==> config.mk <==
export PLATFORM = asap7
export DESIGN_NAME = tomasulo_rs_arith
export DESIGN_NICKNAME = d
export VERILOG_FILES = /design/src/rtl/tomasulo_rs_arith.sv
export SDC_FILE = /design/constraint.sdc
export NUM_CORES = 1
export LEC_CHECK = 0
export ABC_CLOCK_PERIOD_IN_PS = 340
export BUFFER_PORTS_ARGS = -buffer_cell BUFx2_ASAP7_75t_R
export CAP_MARGIN = 15
export CORE_MARGIN = 2.5
export CORE_UTILIZATION = 59
export CORNER = BC
export DETAILED_ROUTE_END_ITERATION = 10
export PLACE_DENSITY = 0.81
export SYNTH_ARGS = -nofsm -noshare
export SYNTH_HDL_FRONTEND = slang
export SYNTH_SLANG_ARGS = --single-unit
==> constraint.sdc <==
# times in ps, capacitances in fF
create_clock -name clk -period 340 [get_ports clk]
set_clock_uncertainty 15 [all_clocks]
set_input_delay 68 -clock clk [delete_from_list [all_inputs] [get_ports clk]]
set_output_delay 68 -clock clk [all_outputs]
set_load 5 [all_outputs]
==> src/rtl/tomasulo_rs_arith.sv <==
// Arithmetic reservation station: holds ADD/SUB/MOV ops until their operands arrive and
// issues the oldest ready op. Each entry owns a CDB tag and is kept until that tag is broadcast.
package tomasulo_rs_arith_pkg;
  localparam int TAG_W   = 4;
  localparam int WORD_W  = 32;
  localparam int ROBID_W = 5;
  localparam int REG_W   = 5;

  typedef logic [1:0]         opcode_t;
  typedef logic [TAG_W-1:0]   tag_t;
  typedef logic [WORD_W-1:0]  word_t;
  typedef logic [ROBID_W-1:0] robid_t;
  typedef logic [REG_W-1:0]   reg_t;

  localparam opcode_t OP_ADD = 2'd0;
  localparam opcode_t OP_SUB = 2'd1;
  localparam opcode_t OP_MOV = 2'd2;

  typedef struct packed {
    logic   vld;
    tag_t   tag;
    word_t  wdata;
    robid_t robid;
    reg_t   wa;
  } cdb_t;

  typedef struct packed {
    opcode_t     op;
    tag_t        tag;
    word_t [1:0] rdata;
    robid_t      robid;
    reg_t        wa;
  } issue_t;
endpackage

// state     | meaning
// ST_FREE   | entry unused, allocatable
// ST_WAIT   | at least one operand pending on the CDB
// ST_READY  | both operands held, eligible for select
// ST_ISSUED | issued, waiting for its own tag on the CDB
module tomasulo_rs_arith
  import tomasulo_rs_arith_pkg::*;
#(
  parameter int N        = 4,
  parameter int TAG_BASE = 1
) (
  input  logic              clk,
  input  logic              rst,
  input  logic              flush,
  input  logic              disp_vld,
  input  opcode_t           disp_op,
  input  logic [1:0]        disp_src_rdy,
  input  tag_t [1:0]        disp_src_tag,
  input  word_t [1:0]       disp_src_data,
  input  robid_t            disp_robid,
  input  reg_t              disp_wa,
  output logic              disp_full_r,
  input  cdb_t              cdb_r,
  input  logic              iss_busy_r,
  output logic              iss_vld_r,
  output issue_t            iss_r
);
  localparam int IDX_W = (N > 1) ? $clog2(N) : 1;

  localparam logic [1:0] ST_FREE   = 2'd0;
  localparam logic [1:0] ST_WAIT   = 2'd1;
  localparam logic [1:0] ST_READY  = 2'd2;
  localparam logic [1:0] ST_ISSUED = 2'd3;

  typedef struct packed {
    opcode_t     op;
    logic [1:0]  rdy;
    tag_t [1:0]  tag;
    word_t [1:0] data;
    robid_t      robid;
    reg_t        wa;
  } entry_t;

  logic [1:0]   state_q [N];
  logic [1:0]   state_d [N];
  entry_t       entry_q [N];
  entry_t       entry_d [N];
  // older_q[i][j] set means entry i was dispatched before entry j
  logic [N-1:0] older_q [N];
  logic [N-1:0] older_d [N];
  logic         iss_vld_q, iss_vld_d;
  logic         full_q, full_d;
  issue_t       iss_q, iss_d;

  logic [N-1:0]     oldest_rdy;
  logic             sel_vld, alloc_vld, do_issue, disp_acc;
  logic [IDX_W-1:0] sel_idx, alloc_idx;
  logic [IDX_W:0]   cnt;
  logic             unused_cdb;

  assign unused_cdb = ^{cdb_r.robid, cdb_r.wa};

  always_comb begin
    oldest_rdy = '0;
    for (int i = 0; i < N; i++) begin
      oldest_rdy[i] = (state_q[i] == ST_READY);
      for (int j = 0; j < N; j++)
        if (j != i && state_q[j] == ST_READY && older_q[j][i]) oldest_rdy[i] = 1'b0;
    end
  end

  always_comb begin
    sel_vld   = 1'b0;
    sel_idx   = '0;
    alloc_vld = 1'b0;
    alloc_idx = '0;
    for (int i = N - 1; i >= 0; i--) begin
      if (oldest_rdy[i]) begin
        sel_vld = 1'b1;
        sel_idx = IDX_W'(i);
      end
      if (state_q[i] == ST_FREE) begin
        alloc_vld = 1'b1;
        alloc_idx = IDX_W'(i);
      end
    end
  end

  assign do_issue = sel_vld & ~iss_busy_r & ~flush;
  assign disp_acc = disp_vld & ~full_q & alloc_vld & ~flush;

  always_comb begin
    state_d   = state_q;
    entry_d   = entry_q;
    older_d   = older_q;
    iss_vld_d = do_issue;
    iss_d     = iss_q;
    cnt       = '0;

    if (do_issue) begin
      iss_d.op    = entry_q[sel_idx].op;
      iss_d.tag   = tag_t'(TAG_BASE) + tag_t'(sel_idx);
      iss_d.rdata = entry_q[sel_idx].data;
      iss_d.robid = entry_q[sel_idx].robid;
      iss_d.wa    = entry_q[sel_idx].wa;
    end

    for (int i = 0; i < N; i++) begin
      case (state_q[i])
        ST_WAIT: begin
          for (int k = 0; k < 2; k++)
            if (!entry_q[i].rdy[k] && cdb_r.vld && cdb_r.tag == entry_q[i].tag[k]) begin
              entry_d[i].rdy[k]  = 1'b1;
              entry_d[i].data[k] = cdb_r.wdata;
            end
          if (&entry_d[i].rdy) state_d[i] = ST_READY;
        end
        ST_READY:  if (do_issue && sel_idx == IDX_W'(i)) state_d[i] = ST_ISSUED;
        ST_ISSUED: if (cdb_r.vld && cdb_r.tag == tag_t'(TAG_BASE + i)) state_d[i] = ST_FREE;
        default: ;
      endcase
    end

    // allocation uses start-of-cycle occupancy, so a slot freed this cycle waits a cycle
    if (disp_acc) begin
      entry_d[alloc_idx].op    = disp_op;
      entry_d[alloc_idx].robid = disp_robid;
      entry_d[alloc_idx].wa    = disp_wa;
      for (int k = 0; k < 2; k++) begin
        entry_d[alloc_idx].tag[k]  = disp_src_tag[k];
        entry_d[alloc_idx].rdy[k]  = disp_src_rdy[k] | (cdb_r.vld && cdb_r.tag == disp_src_tag[k]);
        entry_d[alloc_idx].data[k] = disp_src_rdy[k] ? disp_src_data[k] : cdb_r.wdata;
      end
      state_d[alloc_idx] = (&entry_d[alloc_idx].rdy) ? ST_READY : ST_WAIT;
      older_d[alloc_idx] = '0;
      for (int j = 0; j < N; j++) older_d[j][alloc_idx] = (state_q[j] != ST_FREE);
    end

    if (flush)
      for (int i = 0; i < N; i++) state_d[i] = ST_FREE;

    for (int i = 0; i < N; i++)
      if (state_d[i] != ST_FREE) cnt = cnt + (IDX_W+1)'(1);
    full_d = (cnt == (IDX_W+1)'(N));
  end

  always_ff @(posedge clk) begin
    if (rst) begin
      for (int i = 0; i < N; i++) begin
        state_q[i] <= ST_FREE;
        entry_q[i] <= '0;
        older_q[i] <= '0;
      end
      iss_vld_q <= 1'b0;
      iss_q     <= '0;
      full_q    <= 1'b0;
    end else begin
      state_q   <= state_d;
      entry_q   <= entry_d;
      older_q   <= older_d;
      iss_vld_q <= iss_vld_d;
      iss_q     <= iss_d;
      full_q    <= full_d;
    end
  end

  assign disp_full_r = full_q;
  assign iss_vld_r   = iss_vld_q;
  assign iss_r       = iss_q;
endmodule

### After elaboration in Yosys (flattened, before gate mapping)

Index checks and enable logic that the tools add are counted.

| storage, ports and cells | value |
|---|---|
| input bits | 138 |
| logic and storage cells | 297 |
| output and inout bits | 82 |
| register bits after elaboration | 450 |

| operators by class | value |
|---|---|
| reductions and logical operators | 66 |
| bitwise gates (word level) | 14 |
| order comparisons | 5 |
| add/sub/neg operators | 4 |
| eq/ne operators | 30 |
| mux-type cells | 130 |

Operator list:

| kind | number |
|---|---|
| $bwmux W344 | 9 |
| $demux W86 S2 | 9 |
| $bmux W86 S2 | 2 |
| $mux W342 | 1 |
| $mux W32 | 10 |
| $mux W86 | 3 |
| $mux W64 | 4 |
| $mux W84 | 3 |
| $mux W83 | 1 |
| $mux W82 | 1 |
| $mux W78 | 1 |
| $mux W74 | 1 |
| $mux W2 | 26 |
| $mux W42 | 1 |
| $eq A4 B4 Y1 | 10 |
| $logic_and A1 B1 Y1 | 40 |
| $mux W1 | 38 |
| $pmux W2 S3 | 4 |
| $eq A2 B2 Y1 const B | 10 |
| $and A16 B16 Y16 | 1 |
| $bwmux W4 | 4 |
| $mux W8 | 2 |
| $not A16 Y16 | 1 |
| $reduce_bool A2 Y1 | 8 |
| 26 further kinds | 59 |

### Longest topological paths before layout

Gate-level depths: netlist of the first run.

| logic depth | value |
|---|---|
| depth after elaboration | 36 |
| depth in mapped cells | 11 |
| mapped depth without buffers | 7 |

### Worst setup path after synthesis of the first run

OpenSTA, ideal clock, no wires.

| timing | value |
|---|---|
| path type | in2reg |
| start | in cdb_r[44] (netlist name) |
| end | reg entry_q[187] (netlist name) |
| path buffers | 4 |
| path slack | 38.9 ps |
| arrival | 271.1 ps |
| stages on the path | 11 |
| required time | 310.0 ps |
| setup time | 15.0 ps |
| path through | BUFx3 BUFx3 XOR2x2 AND5x1 NAND2x1 BUFx3 BUFx3 NAND2x1 OA211x2 AO21x1 AND2x2 |

| on the way | value |
|---|---|
| longest elaborated chain between the ends | 14 |

Ends and longest elaborated chain:

| item | line | source |
|---|---|---|
| start: declaration | 58 | `input cdb_t cdb_r,` |
| $eq A4 B4 Y1 (*) | 147 | `if (!entry_q[i].rdy[k] && cdb_r.vld && cdb_r.tag == entry_q[i].tag[k]) begin` |
| $logic_and A1 B1 Y1 (*) | 147 |  |
| $mux W32 (*) | 147 |  |
| $mux W64 (*) | 144 | `case (state_q[i])` |
| $bwmux W344 | 161 | `entry_d[alloc_idx].op = disp_op;` |
| $bwmux W344 | 162 | `entry_d[alloc_idx].robid = disp_robid;` |
| $bwmux W344 | 163 | `entry_d[alloc_idx].wa = disp_wa;` |
| $bwmux W344 | 165 | `entry_d[alloc_idx].tag[k] = disp_src_tag[k];` |
| $bwmux W344 | 166 | `entry_d[alloc_idx].rdy[k] = disp_src_rdy[k] \| (cdb_r.vld && cdb_r.tag == disp_src_tag[k]);` |
| $bwmux W344 | 167 | `entry_d[alloc_idx].data[k] = disp_src_rdy[k] ? disp_src_data[k] : cdb_r.wdata;` |
| $bwmux W344 | 165 |  |
| $bwmux W344 | 166 |  |
| $bwmux W344 | 167 |  |
| $mux W342 (*) | 160 | `if (disp_acc) begin` |
| end signal: assignment | 194 | `entry_q <= entry_d;` |
| end: declaration | 81 | `entry_t entry_q [N];` |

Mark *: on every way between the ends. The rest lies on a longest branch, timed or not.
A chain may end at the register's enable or synchronous reset.

### Final worst setup path of the first run

| timing | value |
|---|---|
| start | reg state_q[4] (netlist name) |
| end | reg iss_q, in the netlist iss_r[12] |

| on the way | value |
|---|---|
| longest elaborated chain between the ends | 12 |
| elaborated cells between the ends (all ways) | 28 |
| those cells by class | eq/ne (1); mux (21); bitwise (3); reduce/logical (3) |

Ends and longest elaborated chain:

| item | line | source |
|---|---|---|
| start: declaration | 79 | `logic [1:0] state_q [N];` |
| start signal: assignment | 193 | `state_q <= state_d;` |
| $eq A2 B2 Y1 (*) | 101, 103 |  |
| $logic_and A1 B1 Y1 | 103 | `if (j != i && state_q[j] == ST_READY && older_q[j][i]) oldest_rdy[i] = 1'b0;` |
| $mux W1 (2 in a row) | 103 |  |
| $mux W2 (4 in a row) | 113 | `if (oldest_rdy[i]) begin` |
| $not A2 Y3 (not written as such) | 138 | `iss_d.rdata = entry_q[sel_idx].data;` |
| $bmux W86 S2 | 138 |  |
| $mux W86 (2 in a row) | n/a |  |
| end signal: assignment | 197 | `iss_q <= iss_d;` |
| end: declaration | 88 | `issue_t iss_q, iss_d;` |

Mark *: on every way between the ends. The rest lies on a longest branch, timed or not. The select of a mux whose other input is x is not followed.

==> impl_metrics.tcl, run 1 <==
set metrics [dict create \
    nNetsFinal 2974 \
    yosysWarnings 1 \
    route.detailed.wl_per_inst_microns 3.19 \
    critPathRequiredTime_ps 381 \
    grt_first_pass_wirelength_mm 14.3 \
    finalInstanceArea_sq_um 376 \
    timing.critical_path.arrival_ps 375 \
    power.density_nw_per_um2 11000 \
    worstPathMaxFanout 33 \
    grt_max_degree 78 \
    power_leakage_nw 254 \
    wl_mm 9.69 \
    total_clock_buffers_created_by_cts 24 \
    portBuffers 208 \
    worstSetupPathType "flip-flop to flip-flop" \
    worst_skew_pair.late_latency_ps 76 \
    grt_overflow_total 0 \
    synth_top_area_share_pct 36.4 \
    dpl.hpwl_mm 6.24 \
    grt_pass1_vias 25300 \
    clock_tree.htree_level_count 1 \
    cts_post_setup_buffers_inserted 0 \
    fp.dieArea_sq_um 875 \
    placed_cell_count 2977 \
    floorplan.core_area_sq_um 596 \
    timing.hold.worst.class "input pin to flip-flop" \
    whs_path_depth 2 \
    insertedDiodeCount 0 \
    post_route_cells_drive_above_1_share_pct 40.3 \
    synth.largest_area_cell "DFFHQNx1" \
    run_status "finished clean" \
    register_area_sq_um 130 \
    period_needed_ps 334 \
    core.rowCount 90 \
    synth-seq-area-share_pct 36.4 \
    start_util_pct 59.8 \
    maxCapViolCount 0 \
    cts_tree "done" \
    ir_worst_vdd_mv 5.02 \
    crit_family "compound AO/OA/AOI/OAI gates" \
    async_reset_ff_share_pct 0 \
    yosys.cell_types.count 38 \
    n_fill_cell 2964 \
    crit_path_start_kind "flip-flop" \
    globalplace.congestion 0.594 \
    relSlewSlack_pct 42.6 \
    synthesis.nets 2946 \
    die_width_microns 29.6 \
    synthTopCellsByArea "DFFHQNx1 36%, OA211x2 18%, AO21x1 7.1%" \
    syn-instance-count 2808 \
    syn-mean-instance-area_sq_um 0.127 \
    drv_slew 0 \
    multi_input_area_sq_um 192 \
    clk_sink_count 445 \
    postCtsResizedCells 0 \
    worst_path_largest_cell_delay_ps 51 \
    setup.worst_path.end_class "flip-flop" \
    route.detailed.drc 0 \
    timing.critical_path.slowest_stage_cell "DFFHQNx1" \
    worstMarginPinSlew_ps 184 \
    final_hold_viol_count 0 \
    timing.fmax_mhz 3000 \
    netlist_area_sq_um 356 \
    route.vias.total 28500 \
    viasPerCell 9.39 \
    yosys_register_bits 445 \
    synthFlopType "DFFHQNx1" \
    clk_path_buf_depth 3 \
    ant_nets 0 \
    cp_num_cells 8 \
    path_cells "INVx1 -> OA33x2 -> AO33x2 -> OR3x1 -> AND2x4 -> BUFx6f -> OA211x2 -> AOI221x1" \
    hold_buffers 12 \
    clock_transition_at_the_register_clock_pins_on_the_worst_setup_and_hold_paths_after_cts_ps 17 \
    first_iter_violations 1126 \
    crit_buf_inv 2 \
    fin_crit_sh_pct 98.1 \
    setup_tns_ps 0 \
    cts_root_buf "BUFx8" \
    floorplan.die.height_microns 29.6 \
    worst-r2r-cell-count 8 \
    top_level_ports 220 \
    fin_total_pwr_mw 4.13 \
    grt_setup_unrepaired "false" \
    postPlaceCellArea_sq_um 365 \
    setup_viol 0 \
    layout.cells.non_filler 3034 \
    grt_use_total_pct 12.7 \
    drt_first_pass_iters 6 \
    areaGrowthSynthToFinish_pct 5.54 \
]
-- flip-flops by register name (all words and copies together) (netlist names) --
register	count
iss_vld_r	1
iss_r	79
older_q	12
disp_full_r	1
state_q	8
entry_q	344
-- per-stage QoR --
| step | hold WS [ps] | worst slack [ps] | utilization, % |
|---|---|---|---|
| after global placement | 24.4 | 21.3 | 61.3 |
| final | 4.15 | 6.30 | 63.1 |
| after floorplan | 22.8 | 38.9 | - |
| after global routing | 0.506 | 7.96 | 63.1 |
| after detailed placement | 24.5 | 17.2 | 61.3 |
| after CTS | 1.00 | 21.3 | 63.1 |
-- area by class of cell --
| cell class | count | area share (%) |
|---|---|---|
| well taps | 180 | 1.40 |
| flip-flops and latches | 445 | 34.5 |
| multi-input cells | 1795 | 51.1 |
| tie cells | 1 | 0.0116 |
| repair buffers | 325 | 7.46 |
| inverters | 244 | 2.85 |
| clock buffers | 39 | 2.52 |
| clock inverters | 5 | 0.186 |
-- logic make-up after synthesis --
group / count (synthesis) / synth area share [%]
other: 1 / 0.0123
xor gates and xnor gates: 37 / 1.67
buffers and inverters: 567 / 9.87
DFF: 445 / 36.4
AOI/OAI and AO/OA: 1027 / 33.9
and+or+nand+nor: 731 / 18.2
-- metal layers --
metal	GRT usage [%]	share of wire (%)	wire, microns
M2	28.4	30	2940
M3	26.3	48	4670
M4	4.03	18	1710
M5	2.64	3.8	370
M6	0	0	0
M7	0	0	0
-- Yosys cell counts, types with 2 or more instances --
cell        n
AND2x2    155
AND3x1     22
AND4x1      5
AND5x1      7
AO21x1    291
AO221x1    69
AO32x1      4
AOI211x1    4
AOI21x1     4
AOI221x1   78
BUFx2     285
BUFx3      27
BUFx4f      9
BUFx6f      2
DFFHQNx1  445
INVx1     243
NAND2x1   290
NAND3x1     2
NOR2x1     77
OA211x2   546
OA21x2     14
OA222x2     2
OA33x2      4
OAI21x1     2
OAI22x1     6
OR2x2       2
OR3x1     164
OR4x1       4
XNOR2x2     8
XOR2x2     29
-- path summary, 6_finish.rpt --
path	end	slack (ps)	start
setup / recovery	iss_r[12]	6	state_q[4]
hold / removal	entry_q[251]	4	disp_src_tag[5]
hold reg to reg	older_q[5]	25	older_q[5]
setup reg to reg	iss_r[12]	6	state_q[4]
-- cells in the final DEF (no fill, tap or decap), types with 5 or more instances in the layout --
cell / netlist / layout
DFFHQNx1: 445 / 445
OA21x2: 14 / 14
BUFx16f: 0 / 22
NOR2x1: 77 / 77
NAND2x1: 290 / 283
BUFx3: 27 / 55
BUFx6f: 2 / 49
OR3x1: 164 / 164
OAI22x1: 6 / 6
INVx1: 243 / 242
AND2x2: 155 / 155
AND5x1: 7 / 7
XNOR2x2: 8 / 8
INVx3: 0 / 5
OA211x2: 546 / 546
AO221x1: 69 / 69
NAND2x2: 0 / 7
AOI221x1: 78 / 78
AND3x1: 22 / 20
AO21x1: 291 / 290
XOR2x2: 29 / 29
BUFx2: 285 / 228
-- power by group --
part	leakage [nW]	total, mW	internal (mW)	switching, mW
sequential	73.1	2.08	2.05	0.0341
combinational	171	0.547	0.259	0.289
clock	9.63	1.50	0.779	0.722
Power figures use the tool's default switching activity.
==> run 2, diff against run 1 <==
--- a/config.mk
+++ b/config.mk
@@ -8,7 +8,6 @@
 export ABC_CLOCK_PERIOD_IN_PS = 340
 export BUFFER_PORTS_ARGS = -buffer_cell BUFx2_ASAP7_75t_R
 export CAP_MARGIN = 15
-export CORE_MARGIN = 2.5
 export CORE_UTILIZATION = 59
 export CORNER = BC
 export DETAILED_ROUTE_END_ITERATION = 10
==> run 2 against run 1 <==
- register-to-register slack gained 5 ps
- die area shrank 19%
- design area shrank 0.37%
- fmax grew 1.5%
- non-clock buffer count shrank 11
- global-route usage grew 2.8 points
- worst setup slack gained 5.0 ps
- clock-buffer cell count shrank 2
- first-iteration DRC count shrank 10%
- power grew 0.95%
- via count is essentially flat
- wire length shrank 1.9%
- largest cell class unchanged
- largest power group unchanged
==> impl_metrics.tcl, run 2 (synthesis results as in run 1) <==
set metrics [dict create \
    crit_path_start_kind "flip-flop" \
    worstMarginPinSlew_ps 156 \
    regMostFlops "entry_q" \
    power_leakage_nw 251 \
    route.vias.total 28500 \
    grt_pass1_vias 25700 \
    setup_viol 0 \
    start_util_pct 59.8 \
    n_fill_cell 2996 \
    layout.cells.most_common "OA211x2" \
    clock_transition_at_the_register_clock_pins_on_the_worst_setup_and_hold_paths_after_cts_ps 14 \
    m4_length_mm 1.60 \
    worstPathMaxFanout 33 \
    worstSetupPathType "flip-flop to flip-flop" \
    postPlaceCellArea_sq_um 363 \
    floorplan.core_area_sq_um 596 \
    areaGrowthSynthToFinish_pct 5.15 \
    worst_skew_pair.late_latency_ps 77 \
    ant_nets 0 \
    maxCapViolCount 0 \
    multi_input_area_sq_um 192 \
    fp.dieArea_sq_um 706 \
    critPathRequiredTime_ps 381 \
    grtUsagem2_pct 35.5 \
    period_needed_ps 329 \
    drt_first_pass_iters 7 \
    grt_use_m4_pct 3.83 \
    layout.core_utilization_pct 62.9 \
    grt_use_total_pct 15.5 \
    viasPerCell 9.45 \
    die_width_microns 26.6 \
    clock_tree.htree_level_count 1 \
    grt_overflow_total 0 \
    setup_tns_ps 0 \
    register_area_sq_um 130 \
    setup.worst_path.end_class "flip-flop" \
    first_iter_violations 1010 \
    cts_tree "done" \
    mostFrequentLayoutCells "546 x OA211x2, 445 x DFFHQNx1, 290 x AO21x1" \
    route.detailed.wl_per_inst_microns 3.15 \
    grt_max_degree 87 \
    top_level_ports 220 \
    grt_first_pass_wirelength_mm 14.1 \
    gr-max-usage-layer "M2" \
    drv_slew 0 \
    relSlewSlack_pct 51.2 \
    grt_setup_unrepaired "false" \
    insertedDiodeCount 0 \
    clk_sink_count 445 \
    floorplan.die.height_microns 26.6 \
    cts_root_buf "BUFx8" \
    m3_wirelength_mm 4.70 \
    final_hold_viol_count 0 \
    fin_crit_sh_pct 96.7 \
    run_status "finished clean" \
    post_route_cells_drive_above_1_share_pct 39.9 \
    power.density_nw_per_um2 11100 \
    largest_register_ffs 344 \
    portBuffers 208 \
    wl_mm 9.50 \
    timing.hold.worst.class "input pin to flip-flop" \
    dpl.hpwl_mm 5.78 \
    globalplace.congestion 0.602 \
    timing.fmax_mhz 3040 \
    global_route.usage.m3_pct 32.9 \
    total_clock_buffers_created_by_cts 24 \
    route.detailed.drc 0 \
    finalInstanceArea_sq_um 375 \
    timing.critical_path.arrival_ps 370 \
    clk_path_buf_depth 3 \
    ir_worst_vdd_mv 5.00 \
    nNetsFinal 2963 \
    route.layer.m2.wl_mm 2.89 \
    core.rowCount 90 \
]
==> run 2: cell count changes in the layout (fill, tap and decap cells not counted) <==
cell | before | now
CKINVDCx12 | 0 | 1
CKINVDCx14 | 1 | 0
BUFx4f | 4 | 3
INVx3 | 5 | 2
BUFx6f | 49 | 41
BUFx12 | 2 | 7
BUFx3 | 55 | 46
BUFx2 | 228 | 229
BUFx16f | 22 | 21
==> run 2: final timing paths <==
check	startpoint	to	slack, ps	cells after the start
setup / recovery	state_q[4]	iss_r[22]	11	8
hold / removal	disp_src_tag[7]	entry_q[81]	6	2
setup reg to reg	state_q[4]	iss_r[22]	11	8
hold reg to reg	older_q[5]	older_q[5]	26	1
==> run 2: routing by layer <==
layer / up-vias / share of wire (%)
M1: 10000 / -
M2: 15200 / 30
M3: 2965 / 49
M4: 297 / 17
M5: 0 / 3.3
M6: 0 / 0
M7: - / 0
==> run 2: worst max-delay path, stage by stage, from the launching register on <==
cell and delay, ps:
DFFHQNx1 51, INVx1 22, OA33x2 37, AO33x2 33, OR3x1 32, AND2x4 33, BUFx6f 26, OA211x2 36
AOI221x1 11
==> run 2: final cells by class <==
| type | instances | area share (%) |
|---|---|---|
| Clock buffer | 37 | 2.62 |
| Clock inverter | 2 | 0.121 |
| Inverter | 244 | 2.86 |
| Multi-Input combinational cell | 1795 | 51.3 |
| Sequential cell | 445 | 34.6 |
| Tap cell | 180 | 1.40 |
| Tie cell | 1 | 0.0117 |
| Timing Repair Buffer | 314 | 7.09 |
==> run 2: power by group <==
part / leakage, nW / total [mW] / switching (mW) / internal, mW
Combinational: 168 / 0.547 / 0.288 / 0.258
Clock: 9.96 / 1.54 / 0.718 / 0.822
Sequential: 73.1 / 2.08 / 0.0341 / 2.05
Total: 251 / 4.17 / 1.04 / 3.13
==> run 2: metrics by stage <==
stage | total power [mW] | setup WS (ps) | cells | hold slack, ps
CTS | 4.15 | 20.5 | 3014 | 0.440
global placement | 2.67 | 14.4 | 2960 | 24.5
finish | 4.17 | 11.3 | 3018 | 5.74
floorplan | 2.59 | 38.9 | 2808 | 22.8
global route | 4.22 | 6.90 | 3018 | 0.825
detailed placement | 2.68 | 12.9 | 2960 | 25.1
==> run 2: what timing repair did <==
item / in CTS / in global routing
hold endpoints to repair: 52 / 7
hold buffers: 15 / 4
setup buffers: 0 / 0
resized for setup: 0 / 0
==> run 3, diff against run 2 <==
--- a/config.mk
+++ b/config.mk
@@ -7,11 +7,12 @@
 export LEC_CHECK = 0
 export ABC_CLOCK_PERIOD_IN_PS = 340
 export BUFFER_PORTS_ARGS = -buffer_cell BUFx2_ASAP7_75t_R
-export CAP_MARGIN = 15
-export CORE_UTILIZATION = 59
+export CAP_MARGIN = 30
+export CORE_MARGIN = 1.5
+export CORE_UTILIZATION = 43
 export CORNER = BC
 export DETAILED_ROUTE_END_ITERATION = 10
-export PLACE_DENSITY = 0.81
+export PLACE_DENSITY = 0.63
 export SYNTH_ARGS = -nofsm -noshare
 export SYNTH_HDL_FRONTEND = slang
 export SYNTH_SLANG_ARGS = --single-unit
==> run 3 against run 2 <==
- fmax decreased by 1.5%
- worst setup slack got worse by 4.9 ps
- die area increased by 43%
- register-to-register slack got worse by 5 ps
- cell count increased by 3.3%
- clock-buffer cell count decreased by 3
- worst hold slack got worse by 3.6 ps
- sequential power about the same
- via count decreased by 0.17%
- critical path type unchanged
- critical endpoint is now iss_r[29]
- highest routed layer is now M6
==> impl_metrics.tcl, run 3 (synthesis results as in run 1) <==
set metrics [dict create \
    run_status "finished clean" \
    die_width_microns 31.8 \
    critPathRequiredTime_ps 382 \
    worstMarginPinSlew_ps 125 \
    setup_tns_ps 0 \
    layout.cells.most_common "OA211x2" \
    grt_pass1_vias 25500 \
    worstPathMaxFanout 39 \
    period_needed_ps 334 \
    ant_nets 0 \
    relSlewSlack_pct 60.8 \
    post_route_cells_drive_above_1_share_pct 40.2 \
    route.detailed.wl_per_inst_microns 3.29 \
    core.rowCount 106 \
    mostFrequentLayoutCells "546 x OA211x2, 445 x DFFHQNx1, 290 x AO21x1" \
    fp.dieArea_sq_um 1010 \
    crit_path_start_kind "flip-flop" \
    clock_transition_at_the_register_clock_pins_on_the_worst_setup_and_hold_paths_after_cts_ps 18 \
    clock_tree.htree_level_count 1 \
    clk_path_buf_depth 3 \
    total_clock_buffers_created_by_cts 24 \
    floorplan.core_area_sq_um 822 \
    ir_worst_vdd_mv 5.09 \
    grt_first_pass_wirelength_mm 14.9 \
    layout.core_utilization_pct 46.1 \
    route.vias.total 28500 \
    start_util_pct 43.3 \
    timing.critical_path.arrival_ps 376 \
    power_leakage_nw 254 \
    drt_first_pass_iters 7 \
    fin_crit_sh_pct 98.1 \
    timing.hold.worst.class "input pin to flip-flop" \
    n_fill_cell 4002 \
    maxCapViolCount 0 \
    worst-r2r-cell-count 7 \
    largest_register_ffs 344 \
    setup_viol 0 \
    top_level_ports 220 \
    worstSetupPathType "flip-flop to flip-flop" \
    hold-worst-slack_ps 2.15 \
    power.density_nw_per_um2 10900 \
    areaGrowthSynthToFinish_pct 6.34 \
    route.detailed.drc 0 \
    grt_use_total_pct 11.6 \
    first_iter_violations 818 \
    nNetsFinal 2974 \
    layout.cells.non_filler 3118 \
    cts_root_buf "BUFx8" \
    worst_skew_pair.late_latency_ps 78 \
    grt_overflow_total 0 \
    insertedDiodeCount 0 \
    whs_path_depth 2 \
    grt_setup_unrepaired "false" \
    dpl.hpwl_mm 6.47 \
    cts_tree "done" \
    cts_post_setup_buffers_inserted 0 \
    viasPerCell 9.13 \
    drv_slew 0 \
    placed_cell_count 3058 \
    wl_mm 10.3 \
    clk_sink_count 445 \
    final_hold_viol_count 0 \
    floorplan.die.height_microns 31.8 \
    setup.worst_path.end_class "flip-flop" \
    grt_max_degree 79 \
    globalplace.congestion 0.589 \
    regMostFlops "entry_q" \
    portBuffers 208 \
    timing.fmax_mhz 3000 \
]
-- run 3: area by class of cell --
cell class	instances	area, sq um	area share, %
Timing Repair Buffer	324	28.6	7.54
Multi-Input combinational cell	1796	192	50.7
Clock inverter	8	0.642	0.169
Sequential cell	445	130	34.2
Inverter	244	10.7	2.83
Clock buffer	34	9.17	2.42
Tap cell	266	7.76	2.05
Tie cell	1	0.0437	0.0115
-- run 3: final timing paths --
check / startpoint / endpoint / slack, ps
worst min register to register: older_q[1] / older_q[1] / 26
worst max register to register: state_q[4] / iss_r[29] / 6
worst max-delay path: state_q[4] / iss_r[29] / 6
worst min-delay path: disp_src_tag[1] / entry_q[75] / 2
-- run 3: where the power goes --
| part | switching, mW | total [mW] | internal, mW |
|---|---|---|---|
| sequential | 0.0336 | 2.08 | 2.05 |
| clock | 0.734 | 1.51 | 0.772 |
| combinational | 0.293 | 0.553 | 0.259 |
| total | 1.06 | 4.14 | 3.08 |
-- run 3: what timing repair did --
item                                   in CTS  in global routing
pin swaps                                   0                 13
endpoints found under the hold margin      54                  4
gates resized for setup                     1                  0
hold buffers                               16                  1
gates cloned                                0                  1
setup endpoints to repair                  15                 32
-- run 3: critical path: stages, from the launching register on --
cell      delay [ps]
DFFHQNx1          52
INVx1             22
OA33x2            37
AO33x2            33
OR3x1             36
AND2x6            32
OA211x2           49
AOI221x1          12
-- run 3: through the flow --
stage | total power [mW] | instance area, sq um | worst slack [ps]
after floorplan | 2.59 | 356 | 38.9
after global placement | 2.69 | 368 | 11.4
after detailed placement | 2.69 | 368 | 7.11
after CTS | 4.14 | 379 | 11.1
after global routing | 4.21 | 379 | 5.08
final | 4.14 | 379 | 6.41
-- run 3: routing by layer --
| layer | part of all wire, % | track usage, % | routed length, microns |
|---|---|---|---|
| M2 | 36 | 27.9 | 3720 |
| M3 | 48 | 23.8 | 4940 |
| M4 | 13 | 3.07 | 1350 |
| M5 | 2.4 | 1.53 | 247 |
| M6 | 0.12 | 0 | 12 |
| M7 | 0 | 0 | 0 |
